$ cat src/rtl/branch_pkg.sv
// ---------------------------------------------------------------------------
// branch_pkg
// Shared definitions for the branch-evaluation unit:
//   - RISC-V conditional-branch funct3 encodings
//   - is_legal_branch(): true for the six defined branch encodings
//   - PC_STEP: sequential instruction stride used for the fall-through PC
// ---------------------------------------------------------------------------
package branch_pkg;

    localparam logic [2:0] F3_BEQ  = 3'b000;
    localparam logic [2:0] F3_BNE  = 3'b001;
    localparam logic [2:0] F3_BLT  = 3'b100;
    localparam logic [2:0] F3_BGE  = 3'b101;
    localparam logic [2:0] F3_BLTU = 3'b110;
    localparam logic [2:0] F3_BGEU = 3'b111;

    localparam int unsigned PC_STEP = 4;

    // Only 010 and 011 are unassigned in the branch opcode space.
    function automatic logic is_legal_branch(input logic [2:0] f3);
        return (f3 != 3'b010) && (f3 != 3'b011);
    endfunction

endpackage

$ cat src/rtl/branch_cmp.sv
// ---------------------------------------------------------------------------
// branch_cmp
// Purely combinational branch condition evaluation.
// Ports:
//   funct3  in   branch type (BEQ/BNE/BLT/BGE/BLTU/BGEU)
//   rs1     in   operand A (XLEN)
//   rs2     in   operand B (XLEN)
//   taken   out  branch condition true (always 0 for an illegal funct3)
//   illegal out  funct3 is not a defined branch encoding
// ---------------------------------------------------------------------------
module branch_cmp #(
    parameter int XLEN = 32
) (
    input  logic [2:0]      funct3,
    input  logic [XLEN-1:0] rs1,
    input  logic [XLEN-1:0] rs2,
    output logic            taken,
    output logic            illegal
);
    import branch_pkg::*;

    logic signed [XLEN-1:0] rs1_s;
    logic signed [XLEN-1:0] rs2_s;
    logic                   eq;
    logic                   lt_s;
    logic                   lt_u;

    assign rs1_s = rs1;
    assign rs2_s = rs2;

    always_comb begin
        eq      = (rs1 == rs2);
        lt_s    = (rs1_s < rs2_s);
        lt_u    = (rs1 < rs2);
        illegal = !is_legal_branch(funct3);
        taken   = 1'b0;
        case (funct3)
            F3_BEQ:  taken = eq;
            F3_BNE:  taken = !eq;
            F3_BLT:  taken = lt_s;
            F3_BGE:  taken = !lt_s;
            F3_BLTU: taken = lt_u;
            F3_BGEU: taken = !lt_u;
            default: taken = 1'b0;
        endcase
    end

endmodule

$ cat src/rtl/branch_unit_pipe.sv
// ---------------------------------------------------------------------------
// branch_unit_pipe
// Registered branch-evaluation stage with a valid/ready handshake and one
// cycle of latency. A single output register holds the result; a new
// request is accepted whenever that register is empty or being drained.
// Ports:
//   clk, rst_n                 clock, asynchronous active-low reset
//   in_valid/in_ready          request handshake
//   funct3, rs1, rs2, pc, imm  branch request fields
//   out_valid/out_ready        result handshake
//   out_taken, out_illegal     branch decision, undefined-funct3 flag
//   out_target, out_next_pc    pc+sext(imm), and resolved next PC
//   led_n                      active-low: 0 when the last legal branch was taken
//   clr_cnt                    synchronous clear of both statistics counters
//   taken_cnt, not_taken_cnt   saturating branch statistics
// ---------------------------------------------------------------------------
module branch_unit_pipe #(
    parameter int XLEN  = 32,
    parameter int IMM_W = 13,
    parameter int CNT_W = 16
) (
    input  logic              clk,
    input  logic              rst_n,
    input  logic              in_valid,
    output logic              in_ready,
    input  logic [2:0]        funct3,
    input  logic [XLEN-1:0]   rs1,
    input  logic [XLEN-1:0]   rs2,
    input  logic [XLEN-1:0]   pc,
    input  logic [IMM_W-1:0]  imm,
    output logic              out_valid,
    input  logic              out_ready,
    output logic              out_taken,
    output logic              out_illegal,
    output logic [XLEN-1:0]   out_target,
    output logic [XLEN-1:0]   out_next_pc,
    output logic              led_n,
    input  logic              clr_cnt,
    output logic [CNT_W-1:0]  taken_cnt,
    output logic [CNT_W-1:0]  not_taken_cnt
);
    import branch_pkg::*;

    function automatic logic [CNT_W-1:0] sat_inc(input logic [CNT_W-1:0] v);
        return (&v) ? v : v + CNT_W'(1);
    endfunction

    logic                    accept;
    logic                    cmp_taken;
    logic                    cmp_illegal;
    logic signed [IMM_W-1:0] imm_s;
    logic signed [XLEN-1:0]  imm_sext;
    logic [XLEN-1:0]         target;
    logic [XLEN-1:0]         pc_plus4;

    logic                    out_valid_q,   out_valid_d;
    logic                    out_taken_q,   out_taken_d;
    logic                    out_illegal_q, out_illegal_d;
    logic [XLEN-1:0]         out_target_q,  out_target_d;
    logic [XLEN-1:0]         out_next_pc_q, out_next_pc_d;
    logic                    led_n_q,       led_n_d;
    logic [CNT_W-1:0]        taken_cnt_q,   taken_cnt_d;
    logic [CNT_W-1:0]        nt_cnt_q,      nt_cnt_d;

    branch_cmp #(.XLEN(XLEN)) u_cmp (
        .funct3  (funct3),
        .rs1     (rs1),
        .rs2     (rs2),
        .taken   (cmp_taken),
        .illegal (cmp_illegal)
    );

    // Both adders wrap modulo 2^XLEN; bit 0 of the immediate is kept as given.
    assign imm_s    = imm;
    assign imm_sext = XLEN'(imm_s);
    assign target   = pc + $unsigned(imm_sext);
    assign pc_plus4 = pc + XLEN'(PC_STEP);

    assign in_ready = ~out_valid_q | out_ready;
    assign accept   = in_valid & in_ready;

    always_comb begin
        out_valid_d   = out_valid_q;
        out_taken_d   = out_taken_q;
        out_illegal_d = out_illegal_q;
        out_target_d  = out_target_q;
        out_next_pc_d = out_next_pc_q;
        led_n_d       = led_n_q;
        taken_cnt_d   = taken_cnt_q;
        nt_cnt_d      = nt_cnt_q;

        if (accept) begin
            out_valid_d   = 1'b1;
            out_taken_d   = cmp_taken;
            out_illegal_d = cmp_illegal;
            out_target_d  = target;
            out_next_pc_d = cmp_taken ? target : pc_plus4;
            // Illegal encodings leave the LED and statistics untouched.
            if (!cmp_illegal) begin
                led_n_d = ~cmp_taken;
                if (cmp_taken) taken_cnt_d = sat_inc(taken_cnt_q);
                else           nt_cnt_d    = sat_inc(nt_cnt_q);
            end
        end else if (out_ready) begin
            out_valid_d = 1'b0;
        end

        // Clear wins over a same-cycle increment.
        if (clr_cnt) begin
            taken_cnt_d = '0;
            nt_cnt_d    = '0;
        end
    end

    always_ff @(posedge clk or negedge rst_n) begin
        if (!rst_n) begin
            out_valid_q   <= 1'b0;
            out_taken_q   <= 1'b0;
            out_illegal_q <= 1'b0;
            out_target_q  <= '0;
            out_next_pc_q <= '0;
            led_n_q       <= 1'b1;
            taken_cnt_q   <= '0;
            nt_cnt_q      <= '0;
        end else begin
            out_valid_q   <= out_valid_d;
            out_taken_q   <= out_taken_d;
            out_illegal_q <= out_illegal_d;
            out_target_q  <= out_target_d;
            out_next_pc_q <= out_next_pc_d;
            led_n_q       <= led_n_d;
            taken_cnt_q   <= taken_cnt_d;
            nt_cnt_q      <= nt_cnt_d;
        end
    end

    assign out_valid     = out_valid_q;
    assign out_taken     = out_taken_q;
    assign out_illegal   = out_illegal_q;
    assign out_target    = out_target_q;
    assign out_next_pc   = out_next_pc_q;
    assign led_n         = led_n_q;
    assign taken_cnt     = taken_cnt_q;
    assign not_taken_cnt = nt_cnt_q;

endmodule

$ cat config.mk
export PLATFORM = asap7
export DESIGN_NAME = branch_unit_pipe
export DESIGN_NICKNAME = d
export VERILOG_FILES = /design/src/rtl/branch_pkg.sv /design/src/rtl/branch_cmp.sv /design/src/rtl/branch_unit_pipe.sv
export SDC_FILE = /design/constraint.sdc
export NUM_CORES = 1
export LEC_CHECK = 0
export BUFFER_PORTS_ARGS = -buffer_cell BUFx4_ASAP7_75t_R
export CAP_MARGIN = 25
export CORE_UTILIZATION = 52
export CORNER = BC
export DETAILED_ROUTE_END_ITERATION = 6
export PLACE_DENSITY = 0.78
export RECOVER_POWER = 100
export SLEW_MARGIN = 20
export SYNTH_ARGS = -nofsm -noshare
export SYNTH_HDL_FRONTEND = slang
export SYNTH_SLANG_ARGS = --single-unit
$ cat constraint.sdc
# times in ps, capacitances in fF
create_clock -name clk -period 940 [get_ports clk]
set_input_delay 141 -clock clk [delete_from_list [all_inputs] [get_ports clk]]
set_output_delay 141 -clock clk [all_outputs]
set_load 2 [all_outputs]
# ---- Word-level counts from Yosys, hierarchy flattened
# Cells that the tools add are included.
dict set report totals {
  register_bits 100
  input_bits 117
  out_inout_bits 101
  wordCells 58
}
dict set report classes {
  add_sub_neg 4
  magnitude_cmp 2
  n_eq_ne 11
  mux 14
  bitwise_logic 4
  n_reduce_logical 15
}
# operator count
set op_table {}
lappend op_table {{16-bit 2-to-1 mux} 10}
lappend op_table {{32-bit < comparator} 2}
lappend op_table {{16-bit by 1-bit adder with 16-bit output (second input constant)} 2}
lappend op_table {{32-bit by 3-bit adder with 32-bit output (second input constant)} 1}
lappend op_table {{32-bit adder} 1}
lappend op_table {{32-bit equality test} 1}
lappend op_table {{32-bit 2-to-1 mux} 1}
lappend op_table {{16-bit AND reduction} 2}
lappend op_table {{3-bit equality test (second input constant)} 4}
lappend op_table {{4-bit AND reduction} 2}
lappend op_table {{2-bit nonzero test} 4}
lappend op_table {{2-bit != test (second input constant)} 3}
lappend op_table {{3-bit by 2-bit != test with 1-bit output (second input constant)} 2}
lappend op_table {{1-bit one-hot mux with 6 select lines} 1}
lappend op_table {{1-bit logical NOT} 4}
lappend op_table {{3-bit by 1-bit equality test with 1-bit output (second input constant)} 1}
lappend op_table {{3-bit logical NOT} 1}
lappend op_table {{1-bit 2-to-1 mux} 2}
lappend op_table {{1-bit inverter} 2}
lappend op_table {{2-bit AND reduction} 1}
lappend op_table {{1-bit AND} 1}
lappend op_table {{1-bit logical AND} 1}
lappend op_table {{1-bit OR} 1}

# ---- Logic depth before layout (Yosys ltp)
# Gate-level depths: netlist (run 1).
dict set report logic_depth {
  word_depth 7
  mapped_depth 13
  mapped_depth_nobuf 12
}

# ---- By module
# Synthesis (run 1) repeated with hierarchy kept, for this count alone.
dict set report unflattened {
  cells_unflattened 1073
  area_unflattened_um2 134.500
}
# mod instances cells_per_inst area_per_inst_um2 seq_area_each_um2
set modules_own_cells {}
lappend modules_own_cells {branch_unit_pipe 1 868 113.593 37.908}
lappend modules_own_cells {branch_cmp 1 205 20.908 0.000}

# ---- Worst setup path before layout (run 1)
# No wires, ideal clock.
dict set report synth_timing {
  kind {input to register}
  start {in pc[5]}
  end {reg out_next_pc_q[31] (netlist: out_next_pc[31])}
  setup_ps 14.7
  t_arrival_ps 417.8
  required_time_ps 925.3
  slack_ps 507.5
  path_stages 11
  path_buffers 1
  cell_sequence {BUFx2 -> AND5x2 -> AND5x1 -> AND4x1 -> AND4x1 -> AND2x2 -> AND4x2 -> AND3x1 -> XOR2x1 -> AND3x1 -> OR4x1}
}
dict set report synth_via {
  elab_chain_cells 2
  word_cells_on_any_way 3
  classes_between {2 x add/sub; 1 x mux}
}
# item line
set synth_lines {}
lappend synth_lines {{start, declared} branch_unit_pipe.sv:29} ;# input logic [XLEN-1:0] pc,
lappend synth_lines {{32-bit by 3-bit adder with 32-bit output / 32-bit adder (equally long branches)} {branch_unit_pipe.sv:77, branch_unit_pipe.sv:76}}
lappend synth_lines {{32-bit 2-to-1 mux (*)} branch_unit_pipe.sv:97} ;# out_next_pc_d = cmp_taken ? target : pc_plus4;
lappend synth_lines {{end signal, assigned} branch_unit_pipe.sv:130} ;# out_next_pc_q <= out_next_pc_d;
lappend synth_lines {{end, declared} branch_unit_pipe.sv:60} ;# logic [XLEN-1:0] out_next_pc_q, out_next_pc_d;
# Every way passes the cells marked *; elsewhere a longest branch is shown, timed or not.
# A chain may end at the register's enable or synchronous reset.

# ---- Worst setup path in the final report (run 1)
dict set report layout_timing {
  start {in imm[12]}
  end {reg out_next_pc_q[30] (netlist: out_next_pc[30])}
}
dict set report layout_via {
  elab_chain_cells 2
}
# item line
set layout_lines {}
lappend layout_lines {{start, declared} branch_unit_pipe.sv:30} ;# input logic [IMM_W-1:0] imm,
lappend layout_lines {{32-bit adder} branch_unit_pipe.sv:76} ;# assign target = pc + $unsigned(imm_sext);
lappend layout_lines {{32-bit 2-to-1 mux} branch_unit_pipe.sv:97}
# Every way passes these cells.

==> results.py, run 1 <==
metrics = {
    "outcome": {
        "outcome": "finished, violations left",
        "violations": "capacitance limit, slew limit",
    },
    "critical_path": {
        "critical_path_class": "in2reg",
        "startpoint": "imm[12]",
        "reg2reg_from": "not_taken_cnt[2]",
        "start_kind": "input pin",
        "r2r_slack_ps": 530,
        "cp_data_required_time_ps": 976,
        "rr_worst_depth": 10,
        "setup.worst_path.end_class": "register",
        "path_max_fanout": 50,
        "reg2reg_to": "not_taken_cnt[6]",
        "arrival_ps": 537,
    },
    "timing": {
        "hold_ws_ps": 39.0,
        "rsz0062_at_grt": "false",
        "drv_slew": 101,
        "setup_tns_ps": 0,
        "setup_slack_ps": 439,
        "period_share_pct": 53.3,
        "setup_viol": 0,
        "period_needed_ps": 501,
        "finalClockSkew_ps": 3.76,
        "tightestPinTransition_ps": 362,
        "hold_viol_final": 0,
        "slew_headroom_pct": -13.3,
        "max_freq_mhz": 2000,
    },
    "pwr": {
        "peakVddDrop_mv": 1.61,
        "p_per_area_nw_per_um2": 3230,
        "power_leakage_uw": 0.0938,
    },
    "clock_network": {
        "clock-sinks": 100,
        "cts.repair.resized": 0,
        "postCtsSetupRepairBufs": 0,
        "cts_tree": "done",
        "cts_buffers": 9,
        "htreeDepth": 3,
        "holdBufCountCts": 0,
        "clk_pin_slew_worst_paths_ps": 24,
        "worstSkewPairLatency_ps": 51,
        "ctsRootBufferMaster": "BUFx4",
        "clk_path_buf_depth": 2,
    },
    "yosys": {
        "yosysWarnings": 1,
        "yosys_register_bits": 100,
        "ys_seq_area_share_pct": 29.0,
        "synth_area_leader_cell": "DFFASRHQNx1",
        "syn_area_per_cell_um2": 0.127,
        "ys_types": 43,
        "yosysTopAreaCellShare_pct": 29.0,
        "netlist_top_cells_area": "DFFASRHQNx1 (29%), XNOR2x2 (10%), AND2x2 (6.4%), INVx1 (5.3%), AO21x1 (4.7%)",
        "syn_area_um2": 131,
        "syn-instance-count": 1030,
        "synth_ff_type": "DFFASRHQNx1",
        "yosysMostFrequentCell": "INVx1",
        "async_flop_share_pct": 100,
        "synthTopCellsByCount": "INVx1 (157), DFFASRHQNx1 (100), AND2x2 (95), XNOR2x2 (85), AO21x1 (71)",
    },
    "floorplan": {
        "rows": 58,
        "ios": 218,
        "start_util_pct": 52.8,
        "die_y_um": 17.9,
        "dieArea_um2": 319,
        "die_x_um": 17.9,
        "coreArea_um2": 248,
    },
    "drt": {
        "avgRoutedWirePerCell_um": 2.06,
        "routed_via_density": 7.20,
        "final_antenna_net_count": 0,
        "drt-initial-drc-count": 238,
        "drt-pass1-iter-count": 4,
        "totalWireLength_um": 2920,
        "vias": 10200,
        "drc_errors": 0,
    },
    "cells_and_area": {
        "drive_gt1_share_pct": 46.3,
        "fillers": 1398,
        "area_delta_synth_final_pct": 21.3,
        "num_antenna_cells": 0,
        "fin_nets": 1414,
    },
    "hold_path": {
        "hold_path_end": "out_target[7]",
        "hp-class": "reg2reg",
        "hold_depth": 1,
        "holdCritStartpoint": "out_target[7]",
    },
    "placement": {
        "io_buffers": 217,
        "dp_hpwl_um": 2310,
        "place_ws_ps": 426,
        "place_congestion": 0.549,
    },
    "job": {
        "drv_cap": 1,
    },
    "grt": {
        "grt_pass1_vias": 9254,
        "grt_pass1_wl_um": 4580,
        "grt_overflow": 0,
        "grt_use_total_pct": 10.9,
        "grt_max_degree": 101,
    },
}
per-layer routing:
layer  wire length (um)  global-route usage [%]  vias to the layer above
M4                  298                    2.78                      137
M5                  161                    4.13                        0
M7                    0                       0                        -
M2                 1130                    26.4                     5482
M1                    -                       -                     3944
M3                 1330                    20.4                      644
M6                    0                       0                        0
cell type report:
class	count	area (um2)	share of cell area (%)
clock buffer	9	0.919	0.579
clock inverter	7	1.90	1.19
inverter	157	6.87	4.33
multi-input combinational	710	81.1	51.1
sequential	100	37.9	23.9
tap	116	3.38	2.13
tie	100	4.37	2.76
timing repair buffer	218	22.2	14.0
cells by family after synthesis:
group | share of synthesized area (%)
AOI/OAI and AO/OA | 23.5
xor gates and xnor gates | 14.2
adders and majority gates | 2.86
buffers and inverters | 8.96
DFF | 29.0
other | 0.0334
and+or+nand+nor | 21.4
power breakdown:
| part | internal [uW] | switching [uW] | total (uW) | leakage (uW) |
|---|---|---|---|---|
| Clock | 31.2 | 66.0 | 97.2 | 0.00138 |
| Combinational | 139 | 114 | 254 | 0.0812 |
| Sequential | 153 | 8.80 | 162 | 0.0112 |
| Total | 323 | 189 | 512 | 0.0938 |
cell usage in the layout, fill, tap and decap left out, types with 29 or more instances in the layout:
master / Yosys / final
AO21x1: 71 / 71
AND4x1: 29 / 29
OR2x2: 30 / 30
AND2x2: 95 / 95
OA21x2: 54 / 54
BUFx4: 0 / 224
DFFASRHQNx1: 100 / 100
XNOR2x2: 85 / 85
AND3x1: 50 / 50
TIEHIx1: 1 / 100
XOR2x2: 30 / 30
INVx1: 157 / 157
worst max-delay path, cell delays in order:
cell      delay [ps]
BUFx2             58
INVx1             84
AND3x1            27
OA222x2           24
OA211x2           25
AO221x1           32
OR4x1             34
OR5x1             35
NAND2x1           10
XNOR2x2           28
AOI221x1          11
stage by stage:
step / total power (uW) / util, % / instance area [um2] / instances
floorplan: 337 / - / 135 / 1129
finish: 512 / 64.0 / 159 / 1417
CTS: 513 / 64.1 / 159 / 1417
global placement: 417 / 62.9 / 156 / 1401
global route: 529 / 64.0 / 159 / 1417
detailed placement: 419 / 62.9 / 156 / 1401
sequential cells by signal, summed over array words and instances (netlist names):
name,count
out_next_pc,32
out_target,32
not_taken_cnt,16
taken_cnt,16
led_n,1
out_illegal,1
out_taken,1
out_valid,1
worst max path at each step:
stage                                  to  slack (ps)  cells past startpoint
after floorplan           out_next_pc[31]         508                     11
after global placement    out_next_pc[21]         430                     11
after detailed placement  out_next_pc[21]         426                     11
after CTS                 out_next_pc[21]         480                     11
after global routing      out_next_pc[30]         439                     11
final                     out_next_pc[30]         439                     11
No activity file was read; power rests on OpenSTA's default activity.
==> run 2: changes to the inputs <==
==> constraint.sdc (replaced) <==
# times in ps, capacitances in fF
create_clock -name clk -period 470 [get_ports clk]
set_input_delay 70.5 -clock clk [delete_from_list [all_inputs] [get_ports clk]]
set_output_delay 70.5 -clock clk [all_outputs]
set_load 2 [all_outputs]
==> run 2 against run 1 <==
  * The run still ends with capacitance limit, slew limit unresolved
  * Global-route usage rose by 0.084 points
  * Non-clock buffer count rose by 4
  * Worst setup slack got worse by 360 ps
  * Flip-flop and latch count did not move
  * Cell area fell by 0.28%
  * Combinational power rose by 100%
  * Hold slack got worse by 10 ps
  * Total power rose by 98%
  * Largest cell class unchanged
  * Largest power group unchanged
==> results.py, run 2 (synthesized netlist as in run 1, its figures left out) <==
metrics = {
    "critical_path": {
        "cp_num_buf_inv": 1,
        "setup.worst_path.end_class": "register",
        "crit_path_cell_trace": "OR4x1 > OR5x1 > OR4x1 > OR2x2 > OR3x1 > OR2x2 > OAI21x1 > OR3x1 > BUFx2 > OR3x1 > AND3x1",
        "cp_top_family": "simple AND/OR/NAND/NOR gates",
        "arrival_ps": 424,
        "cp_slowest_cell": "DFFASRHQNx1",
        "cp_data_required_time_ps": 506,
        "path_common_cell": "OR3x1",
        "r2r_slack_ps": 82,
        "path_max_fanout": 26,
        "reg2reg_from": "not_taken_cnt[0]",
        "reg2reg_to": "not_taken_cnt[6]",
        "start_kind": "register",
        "max_stage_delay_ps": 56,
        "rr_worst_depth": 11,
        "critical_path_class": "reg2reg",
        "worst-path-stages": 11,
    },
    "clock_network": {
        "worstSkewPairLatency_ps": 50,
        "clk_pin_slew_worst_paths_ps": 24,
        "holdBufCountCts": 0,
        "cts.repair.resized": 0,
        "ctsRootBufferMaster": "BUFx4",
        "htreeDepth": 3,
        "cts_buffers": 9,
        "cts_tree": "done",
        "clk_path_buf_depth": 2,
        "postCtsSetupRepairBufs": 0,
        "clock-sinks": 100,
    },
    "timing": {
        "rsz0062_at_grt": "false",
        "period_share_pct": 82.5,
        "hold_viol_final": 0,
        "tightestPinTransition_ps": 356,
        "setup_tns_ps": 0,
        "setup_viol": 0,
        "setup_slack_ps": 82.5,
        "slew_headroom_pct": -11.4,
        "finalClockSkew_ps": 3.88,
        "period_needed_ps": 388,
        "max_freq_mhz": 2580,
        "drv_slew": 101,
    },
    "floorplan": {
        "rows": 58,
        "start_util_pct": 52.8,
        "die_y_um": 17.9,
        "dieArea_um2": 319,
        "coreArea_um2": 248,
        "ios": 218,
        "die_x_um": 17.9,
    },
    "placement": {
        "place_congestion": 0.560,
        "io_buffers": 217,
        "dp_hpwl_um": 2320,
        "place_ws_ps": 60.3,
    },
    "drt": {
        "drt-pass1-iter-count": 4,
        "final_antenna_net_count": 0,
        "avgRoutedWirePerCell_um": 2.06,
        "drt-initial-drc-count": 233,
        "vias": 10300,
        "routed_via_density": 7.25,
        "totalWireLength_um": 2930,
        "drc_errors": 0,
    },
    "grt": {
        "grt_pass1_wl_um": 4630,
        "grt_max_degree": 101,
        "grt_overflow": 0,
        "grt_pass1_vias": 9432,
        "grt_use_total_pct": 11.0,
    },
    "hold_path": {
        "hp-class": "in2reg",
        "holdCritStartpoint": "clr_cnt",
        "hold_depth": 2,
        "hold_path_end": "taken_cnt[15]",
    },
    "cells_and_area": {
        "drive_gt1_share_pct": 46.5,
        "area_delta_synth_final_pct": 20.9,
        "fillers": 1394,
        "layout_common_cells": "BUFx4 (224), INVx1 (157), DFFASRHQNx1 (100), TIEHIx1 (100), AND2x2 (95)",
        "num_antenna_cells": 0,
        "final_common_cell": "BUFx4",
        "fin_nets": 1418,
    },
    "outcome": {
        "outcome": "finished, violations left",
        "violations": "capacitance limit, slew limit",
    },
    "job": {
        "drv_cap": 1,
    },
    "pwr": {
        "peakVddDrop_mv": 3.18,
        "p_total_uw": 1010,
        "p_per_area_nw_per_um2": 6420,
        "power_leakage_uw": 0.0939,
    },
}
run 2: cell types whose count changed in the layout (fill, tap and decap cells not counted):
| cell | change |
|---|---|
| INVx3 | +1 |
| BUFx3 | +1 |
| CKINVDCx5p33 | -1 |
| INVx4 | +1 |
| CKINVDCx6p67 | -2 |
| BUFx2 | +3 |
| INVx5 | +1 |
run 2: cell type report:
cell class              count  area, um2  area share [%]
multi-input cells         710       81.1            51.3
flip-flops and latches    100       37.9            24.0
repair buffers            222       22.5            14.2
inverters                 157       6.87            4.34
tie cells                 100       4.37            2.77
well taps                 116       3.38            2.14
clock inverters             7       1.14           0.719
clock buffers               9      0.919           0.581
run 2: how the worst max path moves through the flow:
stage                     slack [ps]              from                to
after floorplan                  108             pc[5]   out_next_pc[31]
after global placement            63           rs1[30]   out_next_pc[21]
after detailed placement          60           rs1[30]   out_next_pc[21]
after CTS                        102  not_taken_cnt[0]  not_taken_cnt[6]
after global routing              77  not_taken_cnt[0]  not_taken_cnt[6]
final                             82  not_taken_cnt[0]  not_taken_cnt[6]
run 2: worst register-to-register path, stage by stage, from the launching register on:
cell and delay, ps:
DFFASRHQNx1 56, OR4x1 41, OR5x1 47, OR4x1 39
OR2x2 24, OR3x1 29, OR2x2 23, OAI21x1 12
OR3x1 15, BUFx2 40, OR3x1 29, AND3x1 17
run 2: stage by stage:
stage | area (um2) | cells | util [%] | hold slack [ps]
finish | 158 | 1421 | 63.8 | 28.9
global placement | 156 | 1405 | 63.1 | 38.2
global route | 158 | 1421 | 63.8 | 26.4
CTS | 158 | 1421 | 63.9 | 27.6
detailed placement | 156 | 1405 | 63.1 | 38.4
floorplan | 135 | 1129 | - | 37.0
run 2: per-layer routing:
layer	vias up	wire length [um]	global-route usage, %
M7	-	0	0
M6	0	0	0
M5	2	142	3.47
M4	135	299	2.79
M3	666	1360	20.8
M2	5542	1130	26.9
M1	3953	-	-
run 2: power by group:
part,switching [uW],total [uW],internal (uW)
logic,229,508,279
registers,17.8,323,305
clock network,124,184,59.0
==> run 3: changes to the inputs <==
--- a/config.mk
+++ b/config.mk
@@ -5,12 +5,13 @@
 export SDC_FILE = /design/constraint.sdc
 export NUM_CORES = 1
 export LEC_CHECK = 0
+export ABC_AREA = 1
 export BUFFER_PORTS_ARGS = -buffer_cell BUFx4_ASAP7_75t_R
 export CAP_MARGIN = 25
 export CORE_UTILIZATION = 52
 export CORNER = BC
 export DETAILED_ROUTE_END_ITERATION = 6
-export PLACE_DENSITY = 0.78
+export PLACE_DENSITY = 0.76
 export RECOVER_POWER = 100
 export SLEW_MARGIN = 20
 export SYNTH_ARGS = -nofsm -noshare
==> constraint.sdc (replaced) <==
# times in ps, capacitances in fF
create_clock -name clk -period 370 [get_ports clk]
set_input_delay 55.5 -clock clk [delete_from_list [all_inputs] [get_ports clk]]
set_output_delay 55.5 -clock clk [all_outputs]
set_load 2 [all_outputs]
==> run 3 against run 2 <==
  * The flow still finishes with violations (capacitance limit, slew limit)
  * Count of clock-buffer cells in the layout up 1
  * Combinational power grew 63%
  * Global-route usage shrank 0.20 points
  * Hold slack worse by 6.0 ps
  * First-iteration DRC count decreased by 27%
  * Cell area up 20%
  * Routed wire length grew 14%
  * Synthesized cell count is 35% higher
  * Critical path type unchanged
==> results.py, run 3 <==
metrics = {
    "outcome": {
        "outcome": "finished, violations left",
        "violations": "capacitance limit, slew limit",
    },
    "critical_path": {
        "path_common_cell": "NAND2x1",
        "max_stage_delay_ps": 101,
        "rr_worst_depth": 7,
        "crit_path_cell_trace": "INVx1 > NAND2x1 > AND2x2 > BUFx2 > NOR2x1 > AOI21x1 > NAND2x1",
        "arrival_ps": 407,
        "r2r_slack_ps": 10,
        "setup.worst_path.end_class": "register",
        "reg2reg_to": "out_next_pc[22]",
        "reg2reg_from": "out_valid",
        "start_kind": "register",
        "path_max_fanout": 88,
        "cp_slowest_cell": "BUFx2",
        "cp_data_required_time_ps": 417,
        "critical_path_class": "reg2reg",
    },
    "floorplan": {
        "coreArea_um2": 303,
        "die_x_um": 19.6,
        "rows": 64,
        "dieArea_um2": 385,
        "die_y_um": 19.6,
        "ios": 218,
        "start_util_pct": 53.2,
    },
    "clock_network": {
        "clk_pin_slew_worst_paths_ps": 25,
        "postCtsSetupRepairBufs": 0,
        "cts_tree": "done",
        "clk_path_buf_depth": 2,
        "ctsRootBufferMaster": "BUFx4",
        "holdBufCountCts": 0,
        "htreeDepth": 3,
        "cts.repair.resized": 0,
        "cts_buffers": 9,
        "clock-sinks": 100,
        "worstSkewPairLatency_ps": 52,
    },
    "grt": {
        "grt_pass1_vias": 11300,
        "grt_overflow": 0,
        "grt_use_total_pct": 10.7,
        "grt_max_degree": 89,
        "grt_pass1_wl_um": 5410,
    },
    "yosys": {
        "ys_types": 32,
        "synthAdderAreaFrac_pct": 0.451,
        "synth_ff_type": "DFFASRHQNx1",
        "synth-simple-area-share_pct": 32.3,
        "synth_area_leader_cell": "DFFASRHQNx1",
        "synth_xor_area_share_pct": 13.3,
        "netlist_top_cells_area": "DFFASRHQNx1 (23%), NAND2x1 (11%), NOR2x1 (9.3%), OAI21x1 (9.1%), XOR2x2 (8.0%)",
        "syn_area_um2": 161,
        "yosysTopAreaCellShare_pct": 23.5,
        "yosysWarnings": 1,
        "yosys_register_bits": 100,
        "syn_area_per_cell_um2": 0.116,
        "synth_compound_area_share_pct": 21.0,
        "syn-instance-count": 1393,
        "ys_seq_area_share_pct": 23.5,
        "synth_comb_area_leader": "simple AND/OR/NAND/NOR gates",
        "yosysMostFrequentCell": "INVx1",
        "async_flop_share_pct": 100,
        "synthTopCellsByCount": "INVx1 (247), NAND2x1 (210), NOR2x1 (171), OAI21x1 (126), DFFASRHQNx1 (100)",
    },
    "cells_and_area": {
        "fin_nets": 1801,
        "layout_common_cells": "INVx1 (250), BUFx4 (224), NAND2x1 (211), NOR2x1 (172), OAI21x1 (126)",
        "multi_input_area_um2": 108,
        "area_delta_synth_final_pct": 17.3,
        "utilization_pct": 62.5,
        "fin_area_um2": 189,
        "instances_no_fill": 1815,
        "final_common_cell": "INVx1",
        "fillers": 1730,
        "seq_area_um2": 37.9,
        "drive_gt1_share_pct": 29.0,
        "num_antenna_cells": 0,
    },
    "hold_path": {
        "hp-class": "in2reg",
        "hold_path_end": "out_next_pc[0]",
        "holdCritStartpoint": "pc[0]",
        "hold_depth": 3,
    },
    "placement": {
        "dp_hpwl_um": 2730,
        "place_congestion": 0.578,
        "place_area_um2": 189,
        "place_inst": 1800,
        "io_buffers": 217,
    },
    "timing": {
        "tightestPinTransition_ps": 459,
        "rsz0062_at_grt": "false",
        "max_freq_mhz": 2780,
        "setup_viol": 0,
        "hold_viol_final": 0,
        "period_share_pct": 97.3,
        "drv_slew": 89,
        "slew_headroom_pct": -43.5,
        "setup_tns_ps": 0,
        "period_needed_ps": 360,
        "finalClockSkew_ps": 5.04,
    },
    "drt": {
        "routed_via_density": 6.49,
        "drt-initial-drc-count": 171,
        "avgRoutedWirePerCell_um": 1.83,
        "drc_errors": 0,
        "totalWireLength_um": 3330,
        "wl_m4_um": 336,
        "drt-pass1-iter-count": 4,
        "final_antenna_net_count": 0,
        "wl_m2_um": 1290,
        "vias": 11800,
        "m3_length_um": 1570,
    },
    "pwr": {
        "p_total_uw": 1490,
        "peakVddDrop_mv": 2.64,
        "p_per_area_nw_per_um2": 7860,
        "power_leakage_uw": 0.107,
    },
    "job": {
        "drv_cap": 1,
    },
}
[run 3: how the worst max path moves through the flow]
stage | depth (start not counted) | from | slack, ps | end
2_1_floorplan | 13 | not_taken_cnt[0] | 79 | not_taken_cnt[11]
3_3_place_gp | 18 | rs2[31] | 49 | taken_cnt[0]
3_5_place_dp | 18 | rs2[31] | 46 | taken_cnt[2]
4_1_cts | 13 | not_taken_cnt[0] | 51 | not_taken_cnt[12]
5_1_grt | 13 | not_taken_cnt[0] | 19 | not_taken_cnt[6]
6_report | 7 | out_valid | 10 | out_next_pc[22]
[run 3: final cells by class]
cell class / instances / area share, %
timing repair buffer: 230 / 12.2
tap: 128 / 1.97
sequential: 100 / 20.0
clock buffer: 10 / 0.523
inverter: 251 / 5.80
clock inverter: 5 / 0.231
multi-input combinational: 991 / 56.9
tie: 100 / 2.31
[run 3: stage by stage]
| step | hold WS [ps] | worst slack (ps) |
|---|---|---|
| 6_report | 22.9 | 10.1 |
| 5_1_grt | 19.3 | 18.7 |
| 4_1_cts | 20.3 | 51.4 |
| 3_5_place_dp | 41.1 | 45.7 |
| 3_3_place_gp | 39.9 | 49.0 |
| 2_1_floorplan | 29.7 | 78.9 |
[run 3: cells by family after synthesis]
logic type / count (synthesis)
AND/OR/NAND/NOR: 535
AO/OA/AOI/OAI: 317
buffers and inverters: 301
XOR/XNOR: 134
flip-flops: 100
adder cells (fa/ha/maj): 5
other: 1
[run 3: power breakdown]
part	switching (uW)	internal [uW]	total (uW)	leakage, uW
Combinational	426	401	827	0.0949
Clock	149	71.3	220	0.00105
Sequential	45.0	396	441	0.0111
Total	620	868	1490	0.107
[run 3: worst max-delay path: cells and delay by family (launching register included)]
kind | cells | cell delay [ps]
AO/OA/AOI/OAI | 1 | 19
buffers and inverters | 2 | 113
flip-flops | 1 | 43
AND/OR/NAND/NOR | 4 | 77
[run 3: metal layers]
metal | vias to the layer above | share of wire (%) | GRT usage [%]
M7 | - | 0 | 0
M6 | 0 | 0 | 0
M5 | 0 | 4.1 | 2.89
M4 | 115 | 10 | 3.58
M3 | 556 | 47 | 21.2
M2 | 6357 | 39 | 24.9
M1 | 4754 | - | -
